Note: the PDK is modified. The flow below ran on IHP SG13G2 with a modified .lib file, in which the cells' delays, pin capacitances and power were randomly rescaled. The results are therefore not those of the original IHP SG13G2. The other PDK files (.lef, .gds, wire RC) are unchanged.

[src/rtl/cpu_pkg.sv]
// Shared definitions for the control sequencer: instruction classes,
// sequencer state encoding and fault codes.
package cpu_pkg;

    // Decoder func field classes; 100-111 are undefined and fault.
    localparam logic [2:0] FUNC_ALU    = 3'b000;
    localparam logic [2:0] FUNC_LOAD   = 3'b001;
    localparam logic [2:0] FUNC_STORE  = 3'b010;
    localparam logic [2:0] FUNC_BRANCH = 3'b011;

    typedef enum logic [2:0] {
        S_FETCH     = 3'd0,
        S_DECODE    = 3'd1,
        S_EXECUTE   = 3'd2,
        S_MEM       = 3'd3,
        S_WRITEBACK = 3'd4,
        S_HALT      = 3'd5,
        S_FAULT     = 3'd6
    } state_e;

    typedef enum logic [1:0] {
        FAULT_NONE    = 2'b00,
        FAULT_ILLEGAL = 2'b01,
        FAULT_TIMEOUT = 2'b10
    } fault_e;

    // Only the low half of the func space is defined.
    function automatic logic func_legal(input logic [2:0] f);
        return (f[2] == 1'b0);
    endfunction

    // Loads and stores are the only classes that visit MEM.
    function automatic logic func_is_mem(input logic [2:0] f);
        return (f == FUNC_LOAD) || (f == FUNC_STORE);
    endfunction

endpackage

[src/rtl/wait_timer.sv]
// Memory handshake watchdog. Counts unacknowledged wait cycles; expired
// flags the cycle in which the number of unacknowledged cycles, including
// the current one, reaches LIMIT.
module wait_timer #(
    parameter logic [7:0] LIMIT = 8'd255
) (
    input  logic clk,
    input  logic rst,
    input  logic clear,
    input  logic enable,
    output logic expired
);

    logic [7:0] count;

    // Count waiting cycles; clear takes priority so every wait starts at zero.
    always_ff @(posedge clk) begin
        if (rst || clear) begin
            count <= 8'd0;
        end else if (enable) begin
            count <= count + 8'd1;
        end
    end

    // Only meaningful while a wait is in progress (enable high, no ack).
    assign expired = enable && (count == (LIMIT - 8'd1));

endmodule

[src/rtl/control_sequencer.sv]
// Multi-cycle instruction sequencer for the simple CPU core.
//
//   state     | meaning
//   ----------+-----------------------------------------------------
//   FETCH     | imem_req high, wait for instruction word
//   DECODE    | dec_en high, classify func, catch halt / illegal
//   EXECUTE   | alu_en high, capture branch condition
//   MEM       | dmem_req high (dmem_we for store), wait for data ack
//   WRITEBACK | pc_en once, rf_we for ALU/load, retire instruction
//   HALT      | absorbing, halted high
//   FAULT     | absorbing, fault high, fault_code holds the cause
//
// All outputs except ir_load are decoded from registered state.
module control_sequencer
    import cpu_pkg::*;
#(
    parameter logic [7:0] WAIT_LIMIT = 8'd255
) (
    input  logic        clk,
    input  logic        rst,
    input  logic        imem_ack,
    input  logic        dmem_ack,
    input  logic        halt,
    input  logic [2:0]  func,
    input  logic        cond_flag,
    output logic        imem_req,
    output logic        ir_load,
    output logic        dec_en,
    output logic        alu_en,
    output logic        dmem_req,
    output logic        dmem_we,
    output logic        rf_we,
    output logic        pc_en,
    output logic        st_flag,
    output logic        halted,
    output logic        fault,
    output logic [1:0]  fault_code,
    output logic [31:0] instr_count
);

    localparam logic [2:0] ST_FETCH     = S_FETCH;
    localparam logic [2:0] ST_DECODE    = S_DECODE;
    localparam logic [2:0] ST_EXECUTE   = S_EXECUTE;
    localparam logic [2:0] ST_MEM       = S_MEM;
    localparam logic [2:0] ST_WRITEBACK = S_WRITEBACK;
    localparam logic [2:0] ST_HALT      = S_HALT;
    localparam logic [2:0] ST_FAULT     = S_FAULT;

    logic [2:0] state;
    logic [2:0] state_next;
    logic [2:0] func_q;
    logic       branch_q;

    logic in_fetch;
    logic in_mem;
    logic wait_active;
    logic wait_ack;
    logic timer_clear;
    logic timer_enable;
    logic timer_expired;
    logic decode_illegal;
    logic wait_timeout;

    assign in_fetch    = (state == ST_FETCH);
    assign in_mem      = (state == ST_MEM);
    assign wait_active = in_fetch || in_mem;

    // Acks are only honoured by the state that is waiting for them.
    assign wait_ack    = (in_fetch && imem_ack) || (in_mem && dmem_ack);

    // Clearing whenever no wait is pending guarantees a zero count on
    // entry to FETCH or MEM; an ack in the limit cycle suppresses expiry.
    assign timer_clear  = !wait_active || wait_ack;
    assign timer_enable = wait_active && !wait_ack;

    wait_timer #(
        .LIMIT (WAIT_LIMIT)
    ) u_wait_timer (
        .clk     (clk),
        .rst     (rst),
        .clear   (timer_clear),
        .enable  (timer_enable),
        .expired (timer_expired)
    );

    assign decode_illegal = (state == ST_DECODE) && !halt && !func_legal(func);
    assign wait_timeout   = timer_expired;

    // Next-state selection; halt outranks the illegal-func check in DECODE.
    always_comb begin
        state_next = state;
        case (state)
            ST_FETCH: begin
                if (imem_ack) begin
                    state_next = ST_DECODE;
                end else if (timer_expired) begin
                    state_next = ST_FAULT;
                end
            end
            ST_DECODE: begin
                if (halt) begin
                    state_next = ST_HALT;
                end else if (!func_legal(func)) begin
                    state_next = ST_FAULT;
                end else begin
                    state_next = ST_EXECUTE;
                end
            end
            ST_EXECUTE: begin
                if (func_is_mem(func_q)) begin
                    state_next = ST_MEM;
                end else begin
                    state_next = ST_WRITEBACK;
                end
            end
            ST_MEM: begin
                if (dmem_ack) begin
                    state_next = ST_WRITEBACK;
                end else if (timer_expired) begin
                    state_next = ST_FAULT;
                end
            end
            ST_WRITEBACK: state_next = ST_FETCH;
            ST_HALT:      state_next = ST_HALT;
            ST_FAULT:     state_next = ST_FAULT;
            default:      state_next = ST_FAULT;
        endcase
    end

    // State register; reset returns to FETCH regardless of pending acks.
    always_ff @(posedge clk) begin
        if (rst) begin
            state <= ST_FETCH;
        end else begin
            state <= state_next;
        end
    end

    // Capture func in DECODE and the branch outcome in EXECUTE so that
    // later states can drive their outputs from registers only.
    always_ff @(posedge clk) begin
        if (rst) begin
            func_q   <= FUNC_ALU;
            branch_q <= 1'b0;
        end else begin
            if (state == ST_DECODE) begin
                func_q <= func;
            end
            if (state == ST_EXECUTE) begin
                branch_q <= (func_q == FUNC_BRANCH) && cond_flag;
            end
        end
    end

    // Record the fault cause on the transition into FAULT; it then holds.
    always_ff @(posedge clk) begin
        if (rst) begin
            fault_code <= FAULT_NONE;
        end else if (decode_illegal) begin
            fault_code <= FAULT_ILLEGAL;
        end else if (wait_timeout) begin
            fault_code <= FAULT_TIMEOUT;
        end
    end

    // Retired-instruction counter, wraps naturally at 2^32.
    always_ff @(posedge clk) begin
        if (rst) begin
            instr_count <= 32'd0;
        end else if (state == ST_WRITEBACK) begin
            instr_count <= instr_count + 32'd1;
        end
    end

    assign imem_req = in_fetch;
    assign ir_load  = in_fetch && imem_ack;
    assign dec_en   = (state == ST_DECODE);
    assign alu_en   = (state == ST_EXECUTE);
    assign dmem_req = in_mem;
    assign dmem_we  = in_mem && (func_q == FUNC_STORE);
    assign pc_en    = (state == ST_WRITEBACK);
    assign rf_we    = (state == ST_WRITEBACK) &&
                      ((func_q == FUNC_ALU) || (func_q == FUNC_LOAD));
    assign st_flag  = (state == ST_WRITEBACK) && (func_q == FUNC_BRANCH) && branch_q;
    assign halted   = (state == ST_HALT);
    assign fault    = (state == ST_FAULT);

endmodule
[config.mk]
export PLATFORM = ihp-sg13g2
export DESIGN_NAME = control_sequencer
export DESIGN_NICKNAME = d
export VERILOG_FILES = /design/src/rtl/cpu_pkg.sv /design/src/rtl/wait_timer.sv /design/src/rtl/control_sequencer.sv
export SDC_FILE = /design/constraint.sdc
export NUM_CORES = 1
export LEC_CHECK = 0
export BUFFER_PORTS_ARGS = -buffer_cell sg13g2_buf_4
export CORE_ASPECT_RATIO = 0.5
export CORE_MARGIN = 17
export CORE_UTILIZATION = 51
export CTS_CLUSTER_SIZE = 7
export DETAILED_ROUTE_END_ITERATION = 6
export LIB_FILES = /design/modified/sg13g2_stdcell_typ_1p20V_25C.lib
export PLACE_DENSITY = 0.87
export SLEW_MARGIN = 0
export SYNTH_ARGS = -nofsm -noshare
export SYNTH_HDL_FRONTEND = slang
export SYNTH_HIERARCHICAL = 1
export SYNTH_SLANG_ARGS = --single-unit
[constraint.sdc]
create_clock -name clk -period 1.05 [get_ports clk]
set_input_delay 0.105 -clock clk [delete_from_list [all_inputs] [get_ports clk]]
set_output_delay 0.105 -clock clk [all_outputs]
set_load 0.05 [all_outputs]
[ihp-sg13g2_excerpts/config.mk]
# From ihp-sg13g2/config.mk (excerpt)
# A value set with ?= is a default, which the design's own settings replace.
export DONT_USE_CELLS += \
sg13g2_lgcp_1 \
sg13g2_sighold \
sg13g2_slgcp_1 \
sg13g2_dfrbp_2
export CORE_MARGIN ?= 17.5
export PLACE_DENSITY ?= 0.65
export MIN_ROUTING_LAYER    ?= Metal2
export MAX_ROUTING_LAYER    ?= Metal5
[ihp-sg13g2_excerpts/tech.lef]
# From ihp-sg13g2/lef/sg13g2_tech.lef (excerpt)
LAYER Metal2
  TYPE ROUTING ;
  DIRECTION VERTICAL ;
  PITCH 0.48 ;
  WIDTH 0.20 ;
END Metal2
LAYER Metal3
  TYPE ROUTING ;
  DIRECTION HORIZONTAL ;
  PITCH 0.42 ;
  WIDTH 0.20 ;
END Metal3
LAYER Metal4
  TYPE ROUTING ;
  DIRECTION VERTICAL ;
  PITCH 0.48 ;
  WIDTH 0.20 ;
END Metal4
LAYER Metal5
  TYPE ROUTING ;
  DIRECTION HORIZONTAL ;
  PITCH 0.42 ;
  WIDTH 0.20 ;
END Metal5
# From ihp-sg13g2/lef/sg13g2_stdcell.lef (excerpt)
SITE CoreSite
  CLASS CORE ;
  SIZE 0.48 BY 3.78 ;
END CoreSite
[ihp-sg13g2_excerpts/setRC.tcl]
# From ihp-sg13g2/setRC.tcl (excerpt)
# kohm/um and pF/um, for estimates until the routed wires are extracted.
set_layer_rc -layer Metal2 -resistance 2.53519E-03 -capacitance 1.69121E-04
set_layer_rc -layer Metal3 -resistance 1.54329E-03 -capacitance 1.82832E-04
set_layer_rc -layer Metal4 -resistance 6.31424E-04 -capacitance 1.66454E-04
set_layer_rc -layer Metal5 -resistance 6.84051E-04 -capacitance 8.57431E-05
set_wire_rc -signal -resistance 2.07259E-03 -capacitance 1.73072E-04
set_wire_rc -clock -resistance 2.48603E-03 -capacitance 1.44812E-04
[ihp-sg13g2_excerpts/modified/cells.lib]
/* Modified .lib (not the original IHP SG13G2 values) */
/* An excerpt, not the whole library; the values are the modified ones that the flow read. Cells:
   for some kinds of gate, the type with the most total area after synthesis (run 1). Some cells of
   the worst setup path after synthesis (run 1) are included. Some of that path's arcs have their
   delay table, with only the index points near the path's slews and loads. Further tables are
   examples, with their first few index points only. Everything else is left out. */
/* /design/modified/sg13g2_stdcell_typ_1p20V_25C.lib (modified) */
library (sg13g2_stdcell_typ_1p20V_25C) {
  delay_model : table_lookup;
  capacitive_load_unit (1,pf);
  leakage_power_unit : "1pW";
  time_unit : "1ns";
  voltage_unit : "1V";
  nom_voltage : 1.2;
  power_lut_template (POWER_7x7ds1) {
    variable_1 : input_transition_time;
    variable_2 : total_output_net_capacitance;
  }
  lu_table_template (TIMING_DELAY_7x7ds1) {
    variable_1 : input_net_transition;
    variable_2 : total_output_net_capacitance;
  }
  power_lut_template (passive_POWER_7x1ds1) {
    variable_1 : input_transition_time;
  }
  cell (sg13g2_a21oi_1) {
    area : 9.072;
    cell_leakage_power : 52.6594;
    pin (Y) {
      direction : "output";
      function : "!((A1*A2)+B1)";
      timing () {
        related_pin : "A1";
        timing_sense : negative_unate;
        timing_type : combinational;
        cell_rise (TIMING_DELAY_7x7ds1) {
          index_1 ("0.0186, 0.0966");
          index_2 ("0.001, 0.0234, 0.039");
          values ( \
            "0.0384664, 0.146536, 0.220364", \
            "0.0595712, 0.173153, 0.247328" \
          );
        }
      }
    }
    pin (A1) {
      direction : "input";
      capacitance : 0.00229058;
    }
    pin (A2) {
      direction : "input";
      capacitance : 0.00231761;
    }
    pin (B1) {
      direction : "input";
      capacitance : 0.0021875;
    }
  }
  cell (sg13g2_and2_1) {
    area : 9.072;
    pin (X) {
      direction : "output";
      function : "(A*B)";
      timing () {
        related_pin : "B";
        timing_sense : positive_unate;
        timing_type : combinational;
        cell_rise (TIMING_DELAY_7x7ds1) {
          index_1 ("0.6408, 1.263");
          index_2 ("0.039, 0.0648");
          values ( \
            "0.271272, 0.332177", \
            "0.330266, 0.391099" \
          );
        }
      }
    }
    pin (A) {
      direction : "input";
      capacitance : 0.00172894;
    }
    pin (B) {
      direction : "input";
      capacitance : 0.00172456;
    }
  }
  cell (sg13g2_and4_1) {
    area : 14.5152;
    cell_leakage_power : 98.7408;
    pin (X) {
      direction : "output";
      function : "(A*B*C*D)";
    }
    pin (A) {
      direction : "input";
      capacitance : 0.00161144;
    }
    pin (B) {
      direction : "input";
      capacitance : 0.00169714;
    }
    pin (C) {
      direction : "input";
      capacitance : 0.00169401;
    }
    pin (D) {
      direction : "input";
      capacitance : 0.00169942;
    }
  }
  cell (sg13g2_buf_1) {
    area : 7.2576;
    cell_leakage_power : 56.2617;
    pin (X) {
      direction : "output";
      function : "A";
      timing () {
        related_pin : "A";
        timing_sense : positive_unate;
        timing_type : combinational;
        cell_fall (TIMING_DELAY_7x7ds1) {
          index_1 ("0.0186, 0.0966");
          index_2 ("0.001, 0.0234");
          values ( \
            "0.0495364, 0.101418", \
            "0.0803524, 0.133608" \
          );
        }
      }
    }
    pin (A) {
      direction : "input";
      capacitance : 0.00215022;
    }
  }
  cell (sg13g2_dfrbpq_1) {
    area : 48.9888;
    cell_leakage_power : 316.52;
    pin (Q) {
      direction : "output";
      function : "IQ";
      timing () {
        related_pin : "CLK";
        timing_sense : non_unate;
        timing_type : rising_edge;
        cell_fall (TIMING_DELAY_7x7ds1) {
          index_1 ("0.0186, 0.0966, 0.174");
          index_2 ("0.001, 0.0234");
          values ( \
            "0.109542, 0.148474", \
            "0.136245, 0.175266", \
            "0.154196, 0.193196" \
          );
        }
      }
    }
    pin (CLK) {
      direction : "input";
      capacitance : 0.00238192;
      internal_power () {
        rise_power (passive_POWER_7x1ds1) {
          index_1 ("0.0186, 0.0966");
          values ( \
            "0.0150236, 0.0144983" \
          );
        }
      }
    }
    pin (D) {
      direction : "input";
      capacitance : 0.00122087;
    }
    pin (RESET_B) {
      direction : "input";
      capacitance : 0.00437453;
    }
    ff (IQ,IQN) {
      clear : "RESET_B'";
      clocked_on : "CLK";
      next_state : "D";
    }
  }
  cell (sg13g2_inv_1) {
    area : 5.4432;
    cell_leakage_power : 32.7617;
    pin (Y) {
      direction : "output";
      function : "!(A)";
      timing () {
        related_pin : "A";
        timing_sense : negative_unate;
        timing_type : combinational;
        cell_rise (TIMING_DELAY_7x7ds1) {
          index_1 ("0.0186, 0.0966");
          index_2 ("0.001, 0.0234");
          values ( \
            "0.0166574, 0.0687665", \
            "0.0322651, 0.103177" \
          );
        }
      }
    }
    pin (A) {
      direction : "input";
      capacitance : 0.00275275;
    }
  }
  cell (sg13g2_mux2_1) {
    area : 18.144;
    cell_leakage_power : 108.389;
    pin (X) {
      direction : "output";
      function : "(!S*A0)+(S*A1)";
      timing () {
        related_pin : "A0";
        timing_sense : positive_unate;
        timing_type : combinational;
        cell_rise (TIMING_DELAY_7x7ds1) {
          index_1 ("0.0186, 0.0966");
          index_2 ("0.001, 0.0234");
          values ( \
            "0.0668757, 0.126655", \
            "0.0969375, 0.156998" \
          );
        }
      }
      internal_power () {
        related_pin : "S";
        rise_power (POWER_7x7ds1) {
          index_1 ("0.0186, 0.0966, 0.174");
          index_2 ("0.001, 0.0234");
          values ( \
            "0.0111644, 0.0116326", \
            "0.0110521, 0.0114965", \
            "0.0110137, 0.011371" \
          );
        }
      }
    }
    pin (A0) {
      direction : "input";
      capacitance : 0.0020298;
    }
    pin (A1) {
      direction : "input";
      capacitance : 0.00210577;
    }
    pin (S) {
      direction : "input";
      capacitance : 0.00368673;
    }
  }
  cell (sg13g2_nand4_1) {
    area : 10.8864;
    cell_leakage_power : 87.9089;
    pin (Y) {
      direction : "output";
      function : "!(A*B*C*D)";
      timing () {
        related_pin : "A";
        timing_sense : negative_unate;
        timing_type : combinational;
        cell_rise (TIMING_DELAY_7x7ds1) {
          index_1 ("0.0186, 0.0966");
          index_2 ("0.001, 0.0234");
          values ( \
            "0.0177154, 0.0589891", \
            "0.0341414, 0.0870987" \
          );
        }
      }
    }
    pin (A) {
      direction : "input";
      capacitance : 0.00186617;
    }
    pin (B) {
      direction : "input";
      capacitance : 0.00195672;
    }
    pin (C) {
      direction : "input";
      capacitance : 0.0019689;
    }
    pin (D) {
      direction : "input";
      capacitance : 0.00194957;
    }
  }
  cell (sg13g2_nor2_1) {
    area : 7.2576;
    cell_leakage_power : 60.5342;
    pin (Y) {
      direction : "output";
      function : "!(A+B)";
      internal_power () {
        related_pin : "B";
        rise_power (POWER_7x7ds1) {
          index_1 ("0.0186, 0.0966, 0.174");
          index_2 ("0.001, 0.0234, 0.039");
          values ( \
            "0.00276967, 0.00328771, 0.00329082", \
            "0.00266624, 0.00297364, 0.00301768", \
            "0.0028573, 0.00294622, 0.00296983" \
          );
        }
      }
    }
    pin (A) {
      direction : "input";
      capacitance : 0.0022501;
    }
    pin (B) {
      direction : "input";
      capacitance : 0.0021601;
    }
  }
  cell (sg13g2_nor3_1) {
    area : 9.072;
    pin (Y) {
      direction : "output";
      function : "!(A+B+C)";
      timing () {
        related_pin : "A";
        timing_sense : negative_unate;
        timing_type : combinational;
        cell_rise (TIMING_DELAY_7x7ds1) {
          index_1 ("0.0186, 0.0966");
          index_2 ("0.039, 0.0648");
          values ( \
            "0.424506, 0.656655", \
            "0.453151, 0.686113" \
          );
        }
      }
    }
    pin (A) {
      direction : "input";
      capacitance : 0.00222813;
    }
    pin (B) {
      direction : "input";
      capacitance : 0.00223647;
    }
    pin (C) {
      direction : "input";
      capacitance : 0.00214508;
    }
  }
  cell (sg13g2_o21ai_1) {
    area : 9.072;
    cell_leakage_power : 94.98;
    pin (Y) {
      direction : "output";
      function : "!((A1+A2)*B1)";
      timing () {
        related_pin : "A1";
        timing_sense : negative_unate;
        timing_type : combinational;
        cell_rise (TIMING_DELAY_7x7ds1) {
          index_1 ("0.0186, 0.0966, 0.174");
          index_2 ("0.001, 0.0234");
          values ( \
            "0.0574837, 0.192319", \
            "0.0819995, 0.220188", \
            "0.0979402, 0.244038" \
          );
        }
      }
    }
    pin (A1) {
      direction : "input";
      capacitance : 0.0023938;
    }
    pin (A2) {
      direction : "input";
      capacitance : 0.00237183;
    }
    pin (B1) {
      direction : "input";
      capacitance : 0.00227884;
    }
  }
  cell (sg13g2_or3_1) {
    area : 12.7008;
    cell_leakage_power : 64.6192;
    pin (X) {
      direction : "output";
      function : "(A+B+C)";
      timing () {
        related_pin : "A";
        timing_sense : positive_unate;
        timing_type : combinational;
        cell_rise (TIMING_DELAY_7x7ds1) {
          index_1 ("0.0186, 0.0966");
          index_2 ("0.001, 0.0234");
          values ( \
            "0.0593919, 0.121621", \
            "0.0970066, 0.159599" \
          );
        }
      }
    }
    pin (A) {
      direction : "input";
      capacitance : 0.00194567;
    }
    pin (B) {
      direction : "input";
      capacitance : 0.00189572;
    }
    pin (C) {
      direction : "input";
      capacitance : 0.00180231;
    }
  }
  cell (sg13g2_tiehi) {
    area : 7.2576;
    cell_leakage_power : 29.033;
    pin (L_HI) {
      direction : "output";
      function : "1";
    }
  }
  cell (sg13g2_xor2_1) {
    area : 14.5152;
    cell_leakage_power : 121.979;
    pin (X) {
      direction : "output";
      function : "(A^B)";
      timing () {
        related_pin : "A";
        timing_sense : non_unate;
        timing_type : combinational;
        cell_rise (TIMING_DELAY_7x7ds1) {
          index_1 ("0.0186, 0.0966, 0.174");
          index_2 ("0.001, 0.0234, 0.039");
          values ( \
            "0.0675351, 0.219267, 0.323188", \
            "0.100441, 0.257332, 0.361591", \
            "0.120577, 0.289374, 0.394506" \
          );
        }
      }
    }
    pin (A) {
      direction : "input";
      capacitance : 0.00494093;
    }
    pin (B) {
      direction : "input";
      capacitance : 0.00441662;
    }
  }
}
Results with the modified .lib:
* Cells and area after synthesis (run 1), for the excerpt's cell types *
instances and area
  cell              count  total area (um^2)
  dfrbpq_1          49     2400.5
  mux2_1            21     381.0
  nor2_1            41     297.6
  nor3_1            23     208.7
  o21ai_1           17     154.2
  or3_1             12     152.4
  nand4_1           12     130.6
  xor2_1            9      130.6
  inv_1             22     119.8
  a21oi_1           11     99.8
  buf_1             11     79.8
  and4_1            4      58.1
  and2_1            3      27.2
  tiehi             2      14.5
  other types (18)  80     903.5
  total             317    5158.3

* Cell delays on the worst setup path before layout (run 1) *
Ideal clock, no wire load.

start of the path
  kind = register to output
  clock arrival at the launching flip-flop = 0.0000 ns

arc by arc
  cell      pins    edges       slew at the input (ns)  load (pF)  arc delay (ns)
  dfrbpq_1  CLK->Q  rise->fall  0.0000                  0.0087     0.1165
  buf_1     A->X    fall->fall  0.0259                  0.0215     0.1000
  nor3_1    A->Y    fall->rise  0.0698                  0.0518     0.5584
  and2_1    B->X    rise->rise  0.6851                  0.0500     0.3014

at the end point
  data arrival time = 1.0764 ns
  required time = 0.9450 ns
  setup slack = -0.1314 ns

Results with the modified .lib:
==> impl_metrics.prom, run 1 <==
# TYPE chip_impl_metric gauge
chip_impl_metric{name="wirelength",unit="microns"} 9570
chip_impl_metric{name="minimum_period_implied_by_the_final_worst_setup_slack",unit="ns"} 1.01
chip_impl_metric{name="clock_skew",unit="ns"} 0.00347
chip_impl_metric{name="finalHoldViolations",unit=""} 0
chip_impl_metric{name="clkLatencyLatePin",unit="ns"} 0.16
chip_impl_info{name="holdCritStartpoint",value="func[0]"} 1
chip_impl_metric{name="drc_errors",unit=""} 0
chip_impl_metric{name="width_of_the_die",unit="microns"} 176
chip_impl_metric{name="grt_antenna_before_repair",unit=""} 0
chip_impl_info{name="synth_top_cells_by_area",value="sg13g2_dfrbpq_1 47%, sg13g2_mux2_1 7.4%, sg13g2_nor2_1 5.8%"} 1
chip_impl_metric{name="fanout_violations",unit=""} 0
chip_impl_metric{name="timing.max_slew.rel_slack",unit="%"} 90.6
chip_impl_metric{name="ir_worst_vdd",unit="uV"} 10700
chip_impl_metric{name="yosys_warnings",unit=""} 4
chip_impl_metric{name="cts_buffers",unit=""} 9
chip_impl_metric{name="fill_cells",unit=""} 437
chip_impl_info{name="crit_type",value="reg -> reg"} 1
chip_impl_metric{name="number_of_synthesized_register_bits",unit=""} 49
chip_impl_info{name="worst_setup_path_end_kind",value="flop"} 1
chip_impl_metric{name="vias",unit=""} 2496
chip_impl_metric{name="antenna_violating_nets_post_route",unit=""} 0
chip_impl_metric{name="holdWs",unit="ns"} 0.0801
chip_impl_metric{name="slew_violations",unit=""} 0
chip_impl_metric{name="register_area",unit="sq um"} 2400
chip_impl_metric{name="seq_area_frac_synth",unit="%"} 46.5
chip_impl_metric{name="power_per_unit_of_standard_cell_area",unit="nW/um^2"} 804
chip_impl_metric{name="grt_util_all_layers",unit="%"} 7.20
chip_impl_metric{name="max_slew.worst_pin.slew",unit="ns"} 0.236
chip_impl_info{name="tritoncts_clock_tree",value="built"} 1
chip_impl_info{name="cts_root_buf",value="sg13g2_buf_8"} 1
chip_impl_metric{name="firstDrtPassIters",unit=""} 4
chip_impl_metric{name="grt_pass1_vias",unit=""} 2481
chip_impl_metric{name="post_synth_inst_count",unit=""} 317
chip_impl_metric{name="grt_first_pass_wirelength",unit="microns"} 15600
chip_impl_metric{name="cts-root-to-sink-buffers",unit=""} 2
chip_impl_metric{name="arrival",unit="ns"} 1.08
chip_impl_metric{name="num_antenna_cells",unit=""} 0
chip_impl_metric{name="postCtsHoldBufs",unit=""} 0
chip_impl_metric{name="synth_top_cell_area_share",unit="%"} 46.5
chip_impl_metric{name="max_freq",unit="MHz"} 993
chip_impl_metric{name="worst_ep_required_time",unit="ns"} 1.12
chip_impl_metric{name="period_share",unit="%"} 95.9
chip_impl_metric{name="multi_input_comb_area",unit="sq um"} 2510
chip_impl_info{name="synth_flop_cell",value="sg13g2_dfrbpq_1"} 1
chip_impl_metric{name="top_level_ports",unit=""} 54
chip_impl_metric{name="final_area",unit="sq um"} 6670
chip_impl_metric{name="timing.hold.worst_path_depth",unit=""} 3
chip_impl_metric{name="synth.lib_cells_used.distinct",unit=""} 32
chip_impl_metric{name="clock-sinks",unit=""} 49
chip_impl_metric{name="grt_max_degree",unit=""} 9
chip_impl_metric{name="place_area",unit="sq um"} 6340
chip_impl_metric{name="setup_violations",unit=""} 0
chip_impl_info{name="run_status",value="finished, final reports clean"} 1
chip_impl_metric{name="rrSetupSlack",unit="ns"} 0.04
chip_impl_metric{name="final_wtd_congestion",unit=""} 0.529
chip_impl_info{name="worst_hold_path.endpoint",value="func_q[0]"} 1
chip_impl_metric{name="path_clk_slew",unit="ns"} 0.03
chip_impl_metric{name="maxCapViolCount",unit=""} 0
chip_impl_metric{name="post_drt_wl_per_cell",unit="microns"} 21.6
chip_impl_info{name="synth_most_common_cell",value="sg13g2_dfrbpq_1"} 1
chip_impl_metric{name="numPortBuffers",unit=""} 53
chip_impl_info{name="synth_commonest_cells",value="49 x sg13g2_dfrbpq_1, 41 x sg13g2_nor2_1, 23 x sg13g2_nor3_1"} 1
chip_impl_metric{name="initial_core_util",unit="%"} 53.5
chip_impl_metric{name="core-area",unit="sq um"} 9630
chip_impl_metric{name="detail_route.vias_per_cell",unit=""} 5.62
chip_impl_metric{name="tapcell.inserted",unit=""} 0
chip_impl_metric{name="h-tree-depth",unit=""} 3
chip_impl_metric{name="p_leak",unit="nW"} 124
chip_impl_info{name="hold_path_class",value="in -> reg"} 1
chip_impl_metric{name="design_power_total",unit="W"} 0.00536
chip_impl_metric{name="fin_nets",unit=""} 448
chip_impl_metric{name="worstRegToRegCells",unit=""} 8
chip_impl_metric{name="globalRouteOverflowTotal",unit=""} 0
chip_impl_metric{name="drt-initial-drc-count",unit=""} 269
chip_impl_metric{name="postSynthAreaPerCell",unit="sq um"} 16.3
chip_impl_metric{name="chipHeight",unit="microns"} 105
chip_impl_metric{name="hpwl",unit="microns"} 7640
chip_impl_info{name="netlist.top_cell.by_area",value="sg13g2_dfrbpq_1"} 1
chip_impl_metric{name="drive_above_1_share",unit="%"} 22.1
chip_impl_metric{name="layout-area-overhead-vs-synth",unit="%"} 29.2
chip_impl_info{name="worst_setup_path_start_kind",value="flop"} 1
chip_impl_metric{name="path_max_fanout",unit=""} 5
chip_impl_info{name="rr_startpoint",value="state[0]"} 1
chip_impl_info{name="worstReg2RegEnd",value="fault_code[0]"} 1
chip_impl_metric{name="placementRows",unit=""} 18
chip_impl_metric{name="die_area",unit="sq um"} 18500
chip_impl_metric{name="synth_area",unit="sq um"} 5160
chip_impl_info{name="rsz_0062_raised_after_global_routing",value="yes"} 1
## metrics by stage
stage	TNS, ns	instances	util, %	worst slack, ns
floorplan	0	364	-	0.0235
global placement	0	427	65.8	0.0759
detailed placement	0	427	65.8	0.0393
CTS	0	443	68.7	0.0110
global route	-0.0353	444	69.2	-0.0105
finish	0	444	69.2	0.0426
## routing by layer
layer | track usage [%] | vias to the layer above | wire length (microns)
Metal1 | - | 1331 | -
Metal2 | 20.5 | 1099 | 5550
Metal3 | 9.82 | 66 | 3690
Metal4 | 0 | 0 | 330
Metal5 | 0 | - | 0
## worst max-delay path: stages, from the launching register on
cell and delay, ns:
sg13g2_dfrbpq_1 0.15, sg13g2_nor4_2 0.16, sg13g2_or2_1 0.10, sg13g2_nand4_1 0.11, sg13g2_nor3_2 0.17, sg13g2_buf_2 0.11, sg13g2_inv_1 0.02, sg13g2_a22oi_1 0.06
sg13g2_nor2_1 0.03
## power by group
group          internal, W  switching [W]  total [W]
registers          0.00348      0.0000175    0.00350
clock network      0.00111       0.000431    0.00154
logic             0.000146       0.000178   0.000324
## final cells by class
cell class                 instances  share of cell area [%]
timing repair buffer              83                    15.1
sequential                        49                    36.0
tie                               49                    5.33
inverter                          22                    1.80
clock buffer                      16                    4.14
multi-input combinational        225                    37.6
## sequential cells by signal, indices dropped and copies added, names as in the netlist
| register | count |
|---|---|
| state | 3 |
| func_q | 3 |
| fault_code | 2 |
| branch_q | 1 |
| u_wait_timer/count | 8 |
| instr_count | 32 |
## kinds of logic (layout without fill, tap and decap cells)
logic type      Yosys count  count (layout)  share of synthesized area, %
simple gates            155             155                          29.2
buf+inv                  41             121                          5.87
compound gates           37              37                          7.35
flops                    49              49                          46.5
mux                      21              21                          7.39
xor+xnor                 12              12                          3.38
other cells               2              49                         0.281
## layout by cell type, fill, tap and decap left out, types with 8 or more instances in the layout
cell type	count
sg13g2_dfrbpq_1	48
sg13g2_nand2_1	15
sg13g2_inv_1	22
sg13g2_nor3_1	18
sg13g2_nor4_2	9
sg13g2_buf_2	13
sg13g2_buf_1	23
sg13g2_mux2_1	21
sg13g2_buf_8	9
sg13g2_nand3_1	8
sg13g2_a21oi_1	11
sg13g2_o21ai_1	17
sg13g2_nand4_1	12
sg13g2_nor2b_1	16
sg13g2_or3_1	12
sg13g2_tiehi	49
sg13g2_nor2_1	40
sg13g2_xor2_1	9
sg13g2_buf_4	54
## worst max path at each step
| stage | depth (start not counted) | start | endpoint |
|---|---|---|---|
| floorplan | 8 | state[1] | state[2] |
| global placement | 8 | state[0] | fault_code[0] |
| detailed placement | 8 | state[0] | fault_code[0] |
| CTS | 5 | state[1] | dec_en |
| global route | 6 | instr_count[1] | instr_count[22] |
| finish | 8 | state[0] | fault_code[0] |
## what timing repair did
action,CTS,global route
setup buffers,0,1
endpoints found under the setup margin,0,20
resized for setup,0,8
No activity file was read; power rests on OpenSTA's default activity.
==> inputs of run 2 (changes only) <==
--- a/config.mk
+++ b/config.mk
@@ -14,4 +14,5 @@
 export LIB_FILES = /design/modified/sg13g2_stdcell_typ_1p20V_25C.lib
 export PLACE_DENSITY = 0.87
+export SKIP_LAST_GASP = 1
 export SLEW_MARGIN = 0
 export SYNTH_ARGS = -nofsm -noshare
==> constraint.sdc (replaced) <==
create_clock -name clk -period 1.05 [get_ports clk]
set_input_delay 0.1575 -clock clk [delete_from_list [all_inputs] [get_ports clk]]
set_output_delay 0.1575 -clock clk [all_outputs]
set_load 0.05 [all_outputs]
Results with the modified .lib:
==> impl_metrics.prom, run 2 (synthesis results as in run 1) <==
# TYPE chip_impl_metric gauge
chip_impl_info{name="run_status",value="finished, final reports clean"} 1
chip_impl_metric{name="critical-path-max-stage-delay",unit="ns"} 0.17
chip_impl_metric{name="clock_skew",unit="ns"} 0.00237
chip_impl_info{name="final_cell_mix",value="57 x sg13g2_buf_4, 49 x sg13g2_dfrbpq_1, 49 x sg13g2_tiehi"} 1
chip_impl_metric{name="width_of_the_die",unit="microns"} 176
chip_impl_metric{name="holdWs",unit="ns"} 0.122
chip_impl_info{name="worst_path_most_repeated_cell",value="sg13g2_buf_4"} 1
chip_impl_info{name="worstPathCellList",value="and4_1 -> nand4_1 -> buf_4 -> buf_4 -> buf_4 -> nor4_2 -> mux2_1"} 1
chip_impl_metric{name="chipHeight",unit="microns"} 105
chip_impl_metric{name="critical_path_depth",unit=""} 7
chip_impl_metric{name="max_freq",unit="MHz"} 980
chip_impl_metric{name="place_area",unit="sq um"} 6370
chip_impl_metric{name="slew_violations",unit=""} 0
chip_impl_metric{name="globalRouteOverflowTotal",unit=""} 0
chip_impl_metric{name="wirelength",unit="microns"} 9770
chip_impl_info{name="holdCritStartpoint",value="rst"} 1
chip_impl_metric{name="maxCapViolCount",unit=""} 0
chip_impl_info{name="rr_startpoint",value="state[2]"} 1
chip_impl_metric{name="worstRegToRegCells",unit=""} 7
chip_impl_metric{name="numPortBuffers",unit=""} 53
chip_impl_info{name="worst_hold_path.endpoint",value="func_q[1]"} 1
chip_impl_metric{name="setup_violations",unit=""} 0
chip_impl_info{name="cts_root_buf",value="sg13g2_buf_8"} 1
chip_impl_info{name="worst_setup_path_end_kind",value="flop"} 1
chip_impl_metric{name="detail_route.vias_per_cell",unit=""} 5.67
chip_impl_info{name="worstReg2RegEnd",value="instr_count[18]"} 1
chip_impl_metric{name="core-area",unit="sq um"} 9630
chip_impl_metric{name="firstDrtPassIters",unit=""} 4
chip_impl_metric{name="rrSetupSlack",unit="ns"} 0.03
chip_impl_metric{name="layout-area-overhead-vs-synth",unit="%"} 30.3
chip_impl_metric{name="initial_core_util",unit="%"} 53.5
chip_impl_metric{name="grt_pass1_vias",unit=""} 2500
chip_impl_metric{name="die_area",unit="sq um"} 18500
chip_impl_metric{name="num_antenna_cells",unit=""} 0
chip_impl_info{name="timing.critical_path.slowest_stage_cell",value="sg13g2_dfrbpq_1"} 1
chip_impl_metric{name="timing.critical_path.buf_inv",unit=""} 3
chip_impl_metric{name="grt_antenna_before_repair",unit=""} 0
chip_impl_metric{name="grt_first_pass_wirelength",unit="microns"} 15600
chip_impl_metric{name="drt-initial-drc-count",unit=""} 183
chip_impl_metric{name="finalHoldViolations",unit=""} 0
chip_impl_metric{name="hpwl",unit="microns"} 7670
chip_impl_metric{name="fanout_violations",unit=""} 0
chip_impl_metric{name="max_slew.worst_pin.slew",unit="ns"} 0.199
chip_impl_metric{name="path_max_fanout",unit=""} 8
chip_impl_metric{name="drive_above_1_share",unit="%"} 22.1
chip_impl_metric{name="top_level_ports",unit=""} 54
chip_impl_metric{name="design_power_total",unit="W"} 0.00537
chip_impl_metric{name="minimum_period_implied_by_the_final_worst_setup_slack",unit="ns"} 1.02
chip_impl_metric{name="power_per_unit_of_standard_cell_area",unit="nW/um^2"} 799
chip_impl_metric{name="tapcell.inserted",unit=""} 0
chip_impl_info{name="mostFrequentLayoutCell",value="sg13g2_buf_4"} 1
chip_impl_metric{name="ir_worst_vdd",unit="uV"} 7280
chip_impl_metric{name="final_wtd_congestion",unit=""} 0.530
chip_impl_metric{name="post_drt_wl_per_cell",unit="microns"} 21.9
chip_impl_metric{name="largest_reg_flops",unit=""} 32
chip_impl_info{name="hold_path_class",value="in -> reg"} 1
chip_impl_metric{name="cts-root-to-sink-buffers",unit=""} 2
chip_impl_metric{name="vias",unit=""} 2534
chip_impl_metric{name="timing.max_slew.rel_slack",unit="%"} 92.1
chip_impl_metric{name="clkLatencyLatePin",unit="ns"} 0.16
chip_impl_metric{name="final_core_utilization",unit="%"} 69.8
chip_impl_metric{name="worst_ep_required_time",unit="ns"} 1.13
chip_impl_metric{name="antenna_violating_nets_post_route",unit=""} 0
chip_impl_metric{name="drc_errors",unit=""} 0
chip_impl_info{name="rsz_0062_raised_after_global_routing",value="yes"} 1
chip_impl_metric{name="period_share",unit="%"} 97.2
chip_impl_metric{name="fin_nets",unit=""} 451
chip_impl_metric{name="grt_max_degree",unit=""} 9
chip_impl_metric{name="placementRows",unit=""} 18
chip_impl_metric{name="arrival",unit="ns"} 1.10
chip_impl_metric{name="clock-sinks",unit=""} 49
chip_impl_info{name="regMostFlops",value="instr_count"} 1
chip_impl_metric{name="timing.hold.worst_path_depth",unit=""} 2
chip_impl_metric{name="postCtsHoldBufs",unit=""} 0
chip_impl_metric{name="h-tree-depth",unit=""} 3
chip_impl_metric{name="grt_util_all_layers",unit="%"} 7.32
chip_impl_info{name="crit_type",value="reg -> reg"} 1
chip_impl_metric{name="fill_cells",unit=""} 444
chip_impl_info{name="timing.critical_path.max_delay_family",value="simple AND/OR/NAND/NOR gates"} 1
chip_impl_info{name="worst_setup_path_start_kind",value="flop"} 1
chip_impl_info{name="reg.largest.list",value="instr_count: 32 flops, u_wait_timer/count: 8 flops"} 1
chip_impl_metric{name="final_area",unit="sq um"} 6720
chip_impl_metric{name="path_clk_slew",unit="ns"} 0.03
chip_impl_metric{name="p_leak",unit="nW"} 120
chip_impl_metric{name="cts_buffers",unit=""} 9
chip_impl_info{name="tritoncts_clock_tree",value="built"} 1
## run 2: repair_timing
item	in CTS	in global routing
gates cloned	0	0
pin swaps	1	0
gates resized for setup	1	9
setup buffers	0	2
setup endpoints to repair	2	22
## run 2: where the power goes
part,internal (W),switching [W]
Combinational,0.000149,0.000175
Sequential,0.00348,0.0000181
Clock,0.00111,0.000444
Total,0.00474,0.000636
## run 2: final cells by class
type                            count  area (sq um)  area share (%)
Tie cell                           49           356            5.29
Sequential cell                    49          2400            35.7
Inverter                           22           120            1.78
Multi-Input combinational cell    225          2510            37.4
Clock buffer                       16           276            4.10
Timing Repair Buffer               86          1060            15.8
## run 2: how the worst max path moves through the flow
stage	startpoint	end	slack [ns]
6_report	state[2]	instr_count[18]	0.03
5_1_grt	state[1]	fault_code[1]	-0.04
4_1_cts	state[0]	st_flag	0.003
3_5_place_dp	state[2]	instr_count[10]	0.009
3_3_place_gp	state[2]	instr_count[10]	0.05
2_1_floorplan	state[1]	state[2]	0.02
## run 2: layer usage
layer	GRT usage [%]	share of wire (%)	wire (microns)
Metal2	20.4	59	5740
Metal3	10.2	39	3780
Metal4	0.0508	2.5	241
Metal5	0	0	0
## run 2: per-stage QoR
stage | setup slack [ns] | std cells | setup TNS (ns)
2_1_floorplan | 0.0235 | 364 | 0
3_3_place_gp | 0.0536 | 429 | 0
3_5_place_dp | 0.00883 | 429 | 0
4_1_cts | 0.00322 | 445 | 0
5_1_grt | -0.0389 | 447 | -0.173
6_report | 0.0298 | 447 | 0
==> inputs of run 3 (changes only) <==
CELL_PAD_IN_SITES_DETAIL_PLACEMENT = 0   (was unset)
CELL_PAD_IN_SITES_GLOBAL_PLACEMENT = 1   (was unset)
CORE_UTILIZATION = 41   (was 51)
Results with the modified .lib:
==> impl_metrics.prom, run 3 (synthesis results as in run 1) <==
# TYPE chip_impl_metric gauge
chip_impl_info{name="run_status",value="finished, final reports clean"} 1
chip_impl_info{name="regMostFlops",value="instr_count"} 1
chip_impl_metric{name="grt.metal3_usage",unit="%"} 9.07
chip_impl_metric{name="firstDrtPassIters",unit=""} 4
chip_impl_info{name="hold_path_class",value="in -> reg"} 1
chip_impl_metric{name="max_freq",unit="MHz"} 1020
chip_impl_metric{name="fanout_violations",unit=""} 0
chip_impl_info{name="crit_type",value="reg -> reg"} 1
chip_impl_metric{name="place_worst_setup_slack",unit="ns"} 0.00143
chip_impl_metric{name="die_area",unit="sq um"} 21800
chip_impl_info{name="worst_setup_path_start_kind",value="flop"} 1
chip_impl_metric{name="slew_violations",unit=""} 0
chip_impl_metric{name="ir_worst_vdd",unit="uV"} 11700
chip_impl_metric{name="max_slew.worst_pin.slew",unit="ns"} 0.214
chip_impl_metric{name="arrival",unit="ns"} 1.05
chip_impl_metric{name="final_wtd_congestion",unit=""} 0.523
chip_impl_metric{name="wirelength",unit="microns"} 9240
chip_impl_metric{name="place_area",unit="sq um"} 6330
chip_impl_metric{name="drt-initial-drc-count",unit=""} 89
chip_impl_metric{name="chipHeight",unit="microns"} 113
chip_impl_metric{name="p_leak",unit="nW"} 190
chip_impl_metric{name="fin_nets",unit=""} 448
chip_impl_metric{name="vias",unit=""} 2377
chip_impl_metric{name="globalRouteOverflowTotal",unit=""} 0
chip_impl_metric{name="clkLatencyLatePin",unit="ns"} 0.16
chip_impl_metric{name="core-area",unit="sq um"} 11900
chip_impl_metric{name="final_area",unit="sq um"} 6660
chip_impl_metric{name="width_of_the_die",unit="microns"} 193
chip_impl_info{name="reg.largest.list",value="instr_count: 32 flops, u_wait_timer/count: 8 flops"} 1
chip_impl_metric{name="h-tree-depth",unit=""} 3
chip_impl_metric{name="grt_max_degree",unit=""} 9
chip_impl_metric{name="grt_pass1_vias",unit=""} 2493
chip_impl_metric{name="tapcell.inserted",unit=""} 0
chip_impl_info{name="cts_root_buf",value="sg13g2_buf_8"} 1
chip_impl_metric{name="grt_first_pass_wirelength",unit="microns"} 15200
chip_impl_metric{name="numPortBuffers",unit=""} 53
chip_impl_metric{name="timing.critical_path.buf_inv",unit=""} 1
chip_impl_metric{name="finalHoldViolations",unit=""} 0
chip_impl_info{name="global_route.peak_usage_layer",value="Metal2"} 1
chip_impl_metric{name="num_antenna_cells",unit=""} 0
chip_impl_metric{name="drive_above_1_share",unit="%"} 22.1
chip_impl_metric{name="placementRows",unit=""} 20
chip_impl_info{name="final_cell_mix",value="54 x sg13g2_buf_4, 49 x sg13g2_dfrbpq_1, 49 x sg13g2_tiehi"} 1
chip_impl_metric{name="cts-root-to-sink-buffers",unit=""} 2
chip_impl_info{name="timing.critical_path.max_delay_family",value="simple AND/OR/NAND/NOR gates"} 1
chip_impl_info{name="worst_setup_path_end_kind",value="flop"} 1
chip_impl_metric{name="setup_violations",unit=""} 0
chip_impl_info{name="worstPathCellList",value="nor4_2 -> or2_1 -> nand4_1 -> nor3_2 -> buf_2 -> o21ai_1 -> nand3_1 -> a221oi_1"} 1
chip_impl_metric{name="largest_reg_flops",unit=""} 32
chip_impl_metric{name="drc_errors",unit=""} 0
chip_impl_metric{name="holdWs",unit="ns"} 0.131
chip_impl_metric{name="numPlacedInstances",unit=""} 426
chip_impl_metric{name="critical-path-max-stage-delay",unit="ns"} 0.16
chip_impl_metric{name="top_level_ports",unit=""} 54
chip_impl_metric{name="period_share",unit="%"} 93.4
chip_impl_metric{name="layout-area-overhead-vs-synth",unit="%"} 29.2
chip_impl_metric{name="initial_core_util",unit="%"} 43.2
chip_impl_info{name="tritoncts_clock_tree",value="built"} 1
chip_impl_metric{name="clock-sinks",unit=""} 49
chip_impl_metric{name="cts_buffers",unit=""} 9
chip_impl_metric{name="layout.cells.non_filler",unit=""} 444
chip_impl_info{name="mostFrequentLayoutCell",value="sg13g2_buf_4"} 1
chip_impl_metric{name="grt_util_all_layers",unit="%"} 5.98
chip_impl_metric{name="minimum_period_implied_by_the_final_worst_setup_slack",unit="ns"} 0.981
chip_impl_metric{name="worst_slack",unit="ns"} 0.0693
chip_impl_metric{name="maxCapViolCount",unit=""} 0
chip_impl_metric{name="timing.max_slew.rel_slack",unit="%"} 91.5
chip_impl_info{name="timing.critical_path.slowest_stage_cell",value="sg13g2_nor4_2"} 1
chip_impl_metric{name="path_clk_slew",unit="ns"} 0.03
chip_impl_metric{name="worst_ep_required_time",unit="ns"} 1.12
chip_impl_metric{name="power_per_unit_of_standard_cell_area",unit="nW/um^2"} 806
chip_impl_metric{name="antenna_violating_nets_post_route",unit=""} 0
chip_impl_metric{name="final_core_utilization",unit="%"} 55.8
chip_impl_metric{name="detail_route.vias_per_cell",unit=""} 5.35
chip_impl_metric{name="hpwl",unit="microns"} 7340
chip_impl_metric{name="gr-usage-metal4",unit="%"} 0
chip_impl_metric{name="grt_antenna_before_repair",unit=""} 0
chip_impl_metric{name="post_drt_wl_per_cell",unit="microns"} 20.8
chip_impl_metric{name="clock_skew",unit="ns"} 0.00237
chip_impl_metric{name="path_max_fanout",unit=""} 6
chip_impl_metric{name="grt_util_metal2",unit="%"} 15.7
chip_impl_metric{name="rrSetupSlack",unit="ns"} 0.07
[run 3: cell count changes in the layout (fill, tap and decap cells not counted), sizes merged]
cell,previous run,this run
buf,102,99
[run 3: repair_timing]
action,4_1_cts,5_1_grt
setup buffers,0,2
gates resized for setup,0,9
endpoints found under the setup margin,0,24
hold buffers,0,0
[run 3: cell type report]
type	count	area (sq um)
timing repair buffer	83	1010
tie	49	356
clock buffer	16	276
inverter	22	120
sequential	49	2400
multi-input combinational	225	2500
fill	663	5280
[run 3: routing by layer]
| layer | up-vias | wire (microns) |
|---|---|---|
| Metal1 | 1336 | - |
| Metal2 | 1012 | 5270 |
| Metal3 | 29 | 3810 |
| Metal4 | 0 | 163 |
| Metal5 | - | 0 |
[run 3: metrics by stage]
step                      total power (W)  setup TNS (ns)
after global routing              0.00551         -0.0227
final                             0.00537               0
after detailed placement          0.00384               0
after floorplan                   0.00371               0
after CTS                         0.00540               0
after global placement            0.00383               0
[run 3: worst paths after layout]
kind | end | cells past startpoint | start
worst min-delay path | func_q[0] | 3 | func[0]
worst min register to register | u_wait_timer/count[7] | 2 | u_wait_timer/count[7]
worst max register to register | state[0] | 8 | state[1]
worst max-delay path | state[0] | 8 | state[1]
[run 3: report_power, final]
part	total, W	switching, W	internal, W
Sequential	0.00350	0.0000196	0.00348
Clock	0.00155	0.000445	0.00111
Combinational	0.000320	0.000170	0.000150
[run 3: worst reg2reg max path, stage delays in order (launching register included)]
cell	delay [ns]
sg13g2_dfrbpq_1	0.15
sg13g2_nor4_2	0.16
sg13g2_or2_1	0.11
sg13g2_nand4_1	0.08
sg13g2_nor3_2	0.14
sg13g2_buf_2	0.12
sg13g2_o21ai_1	0.05
sg13g2_nand3_1	0.03
sg13g2_a221oi_1	0.05
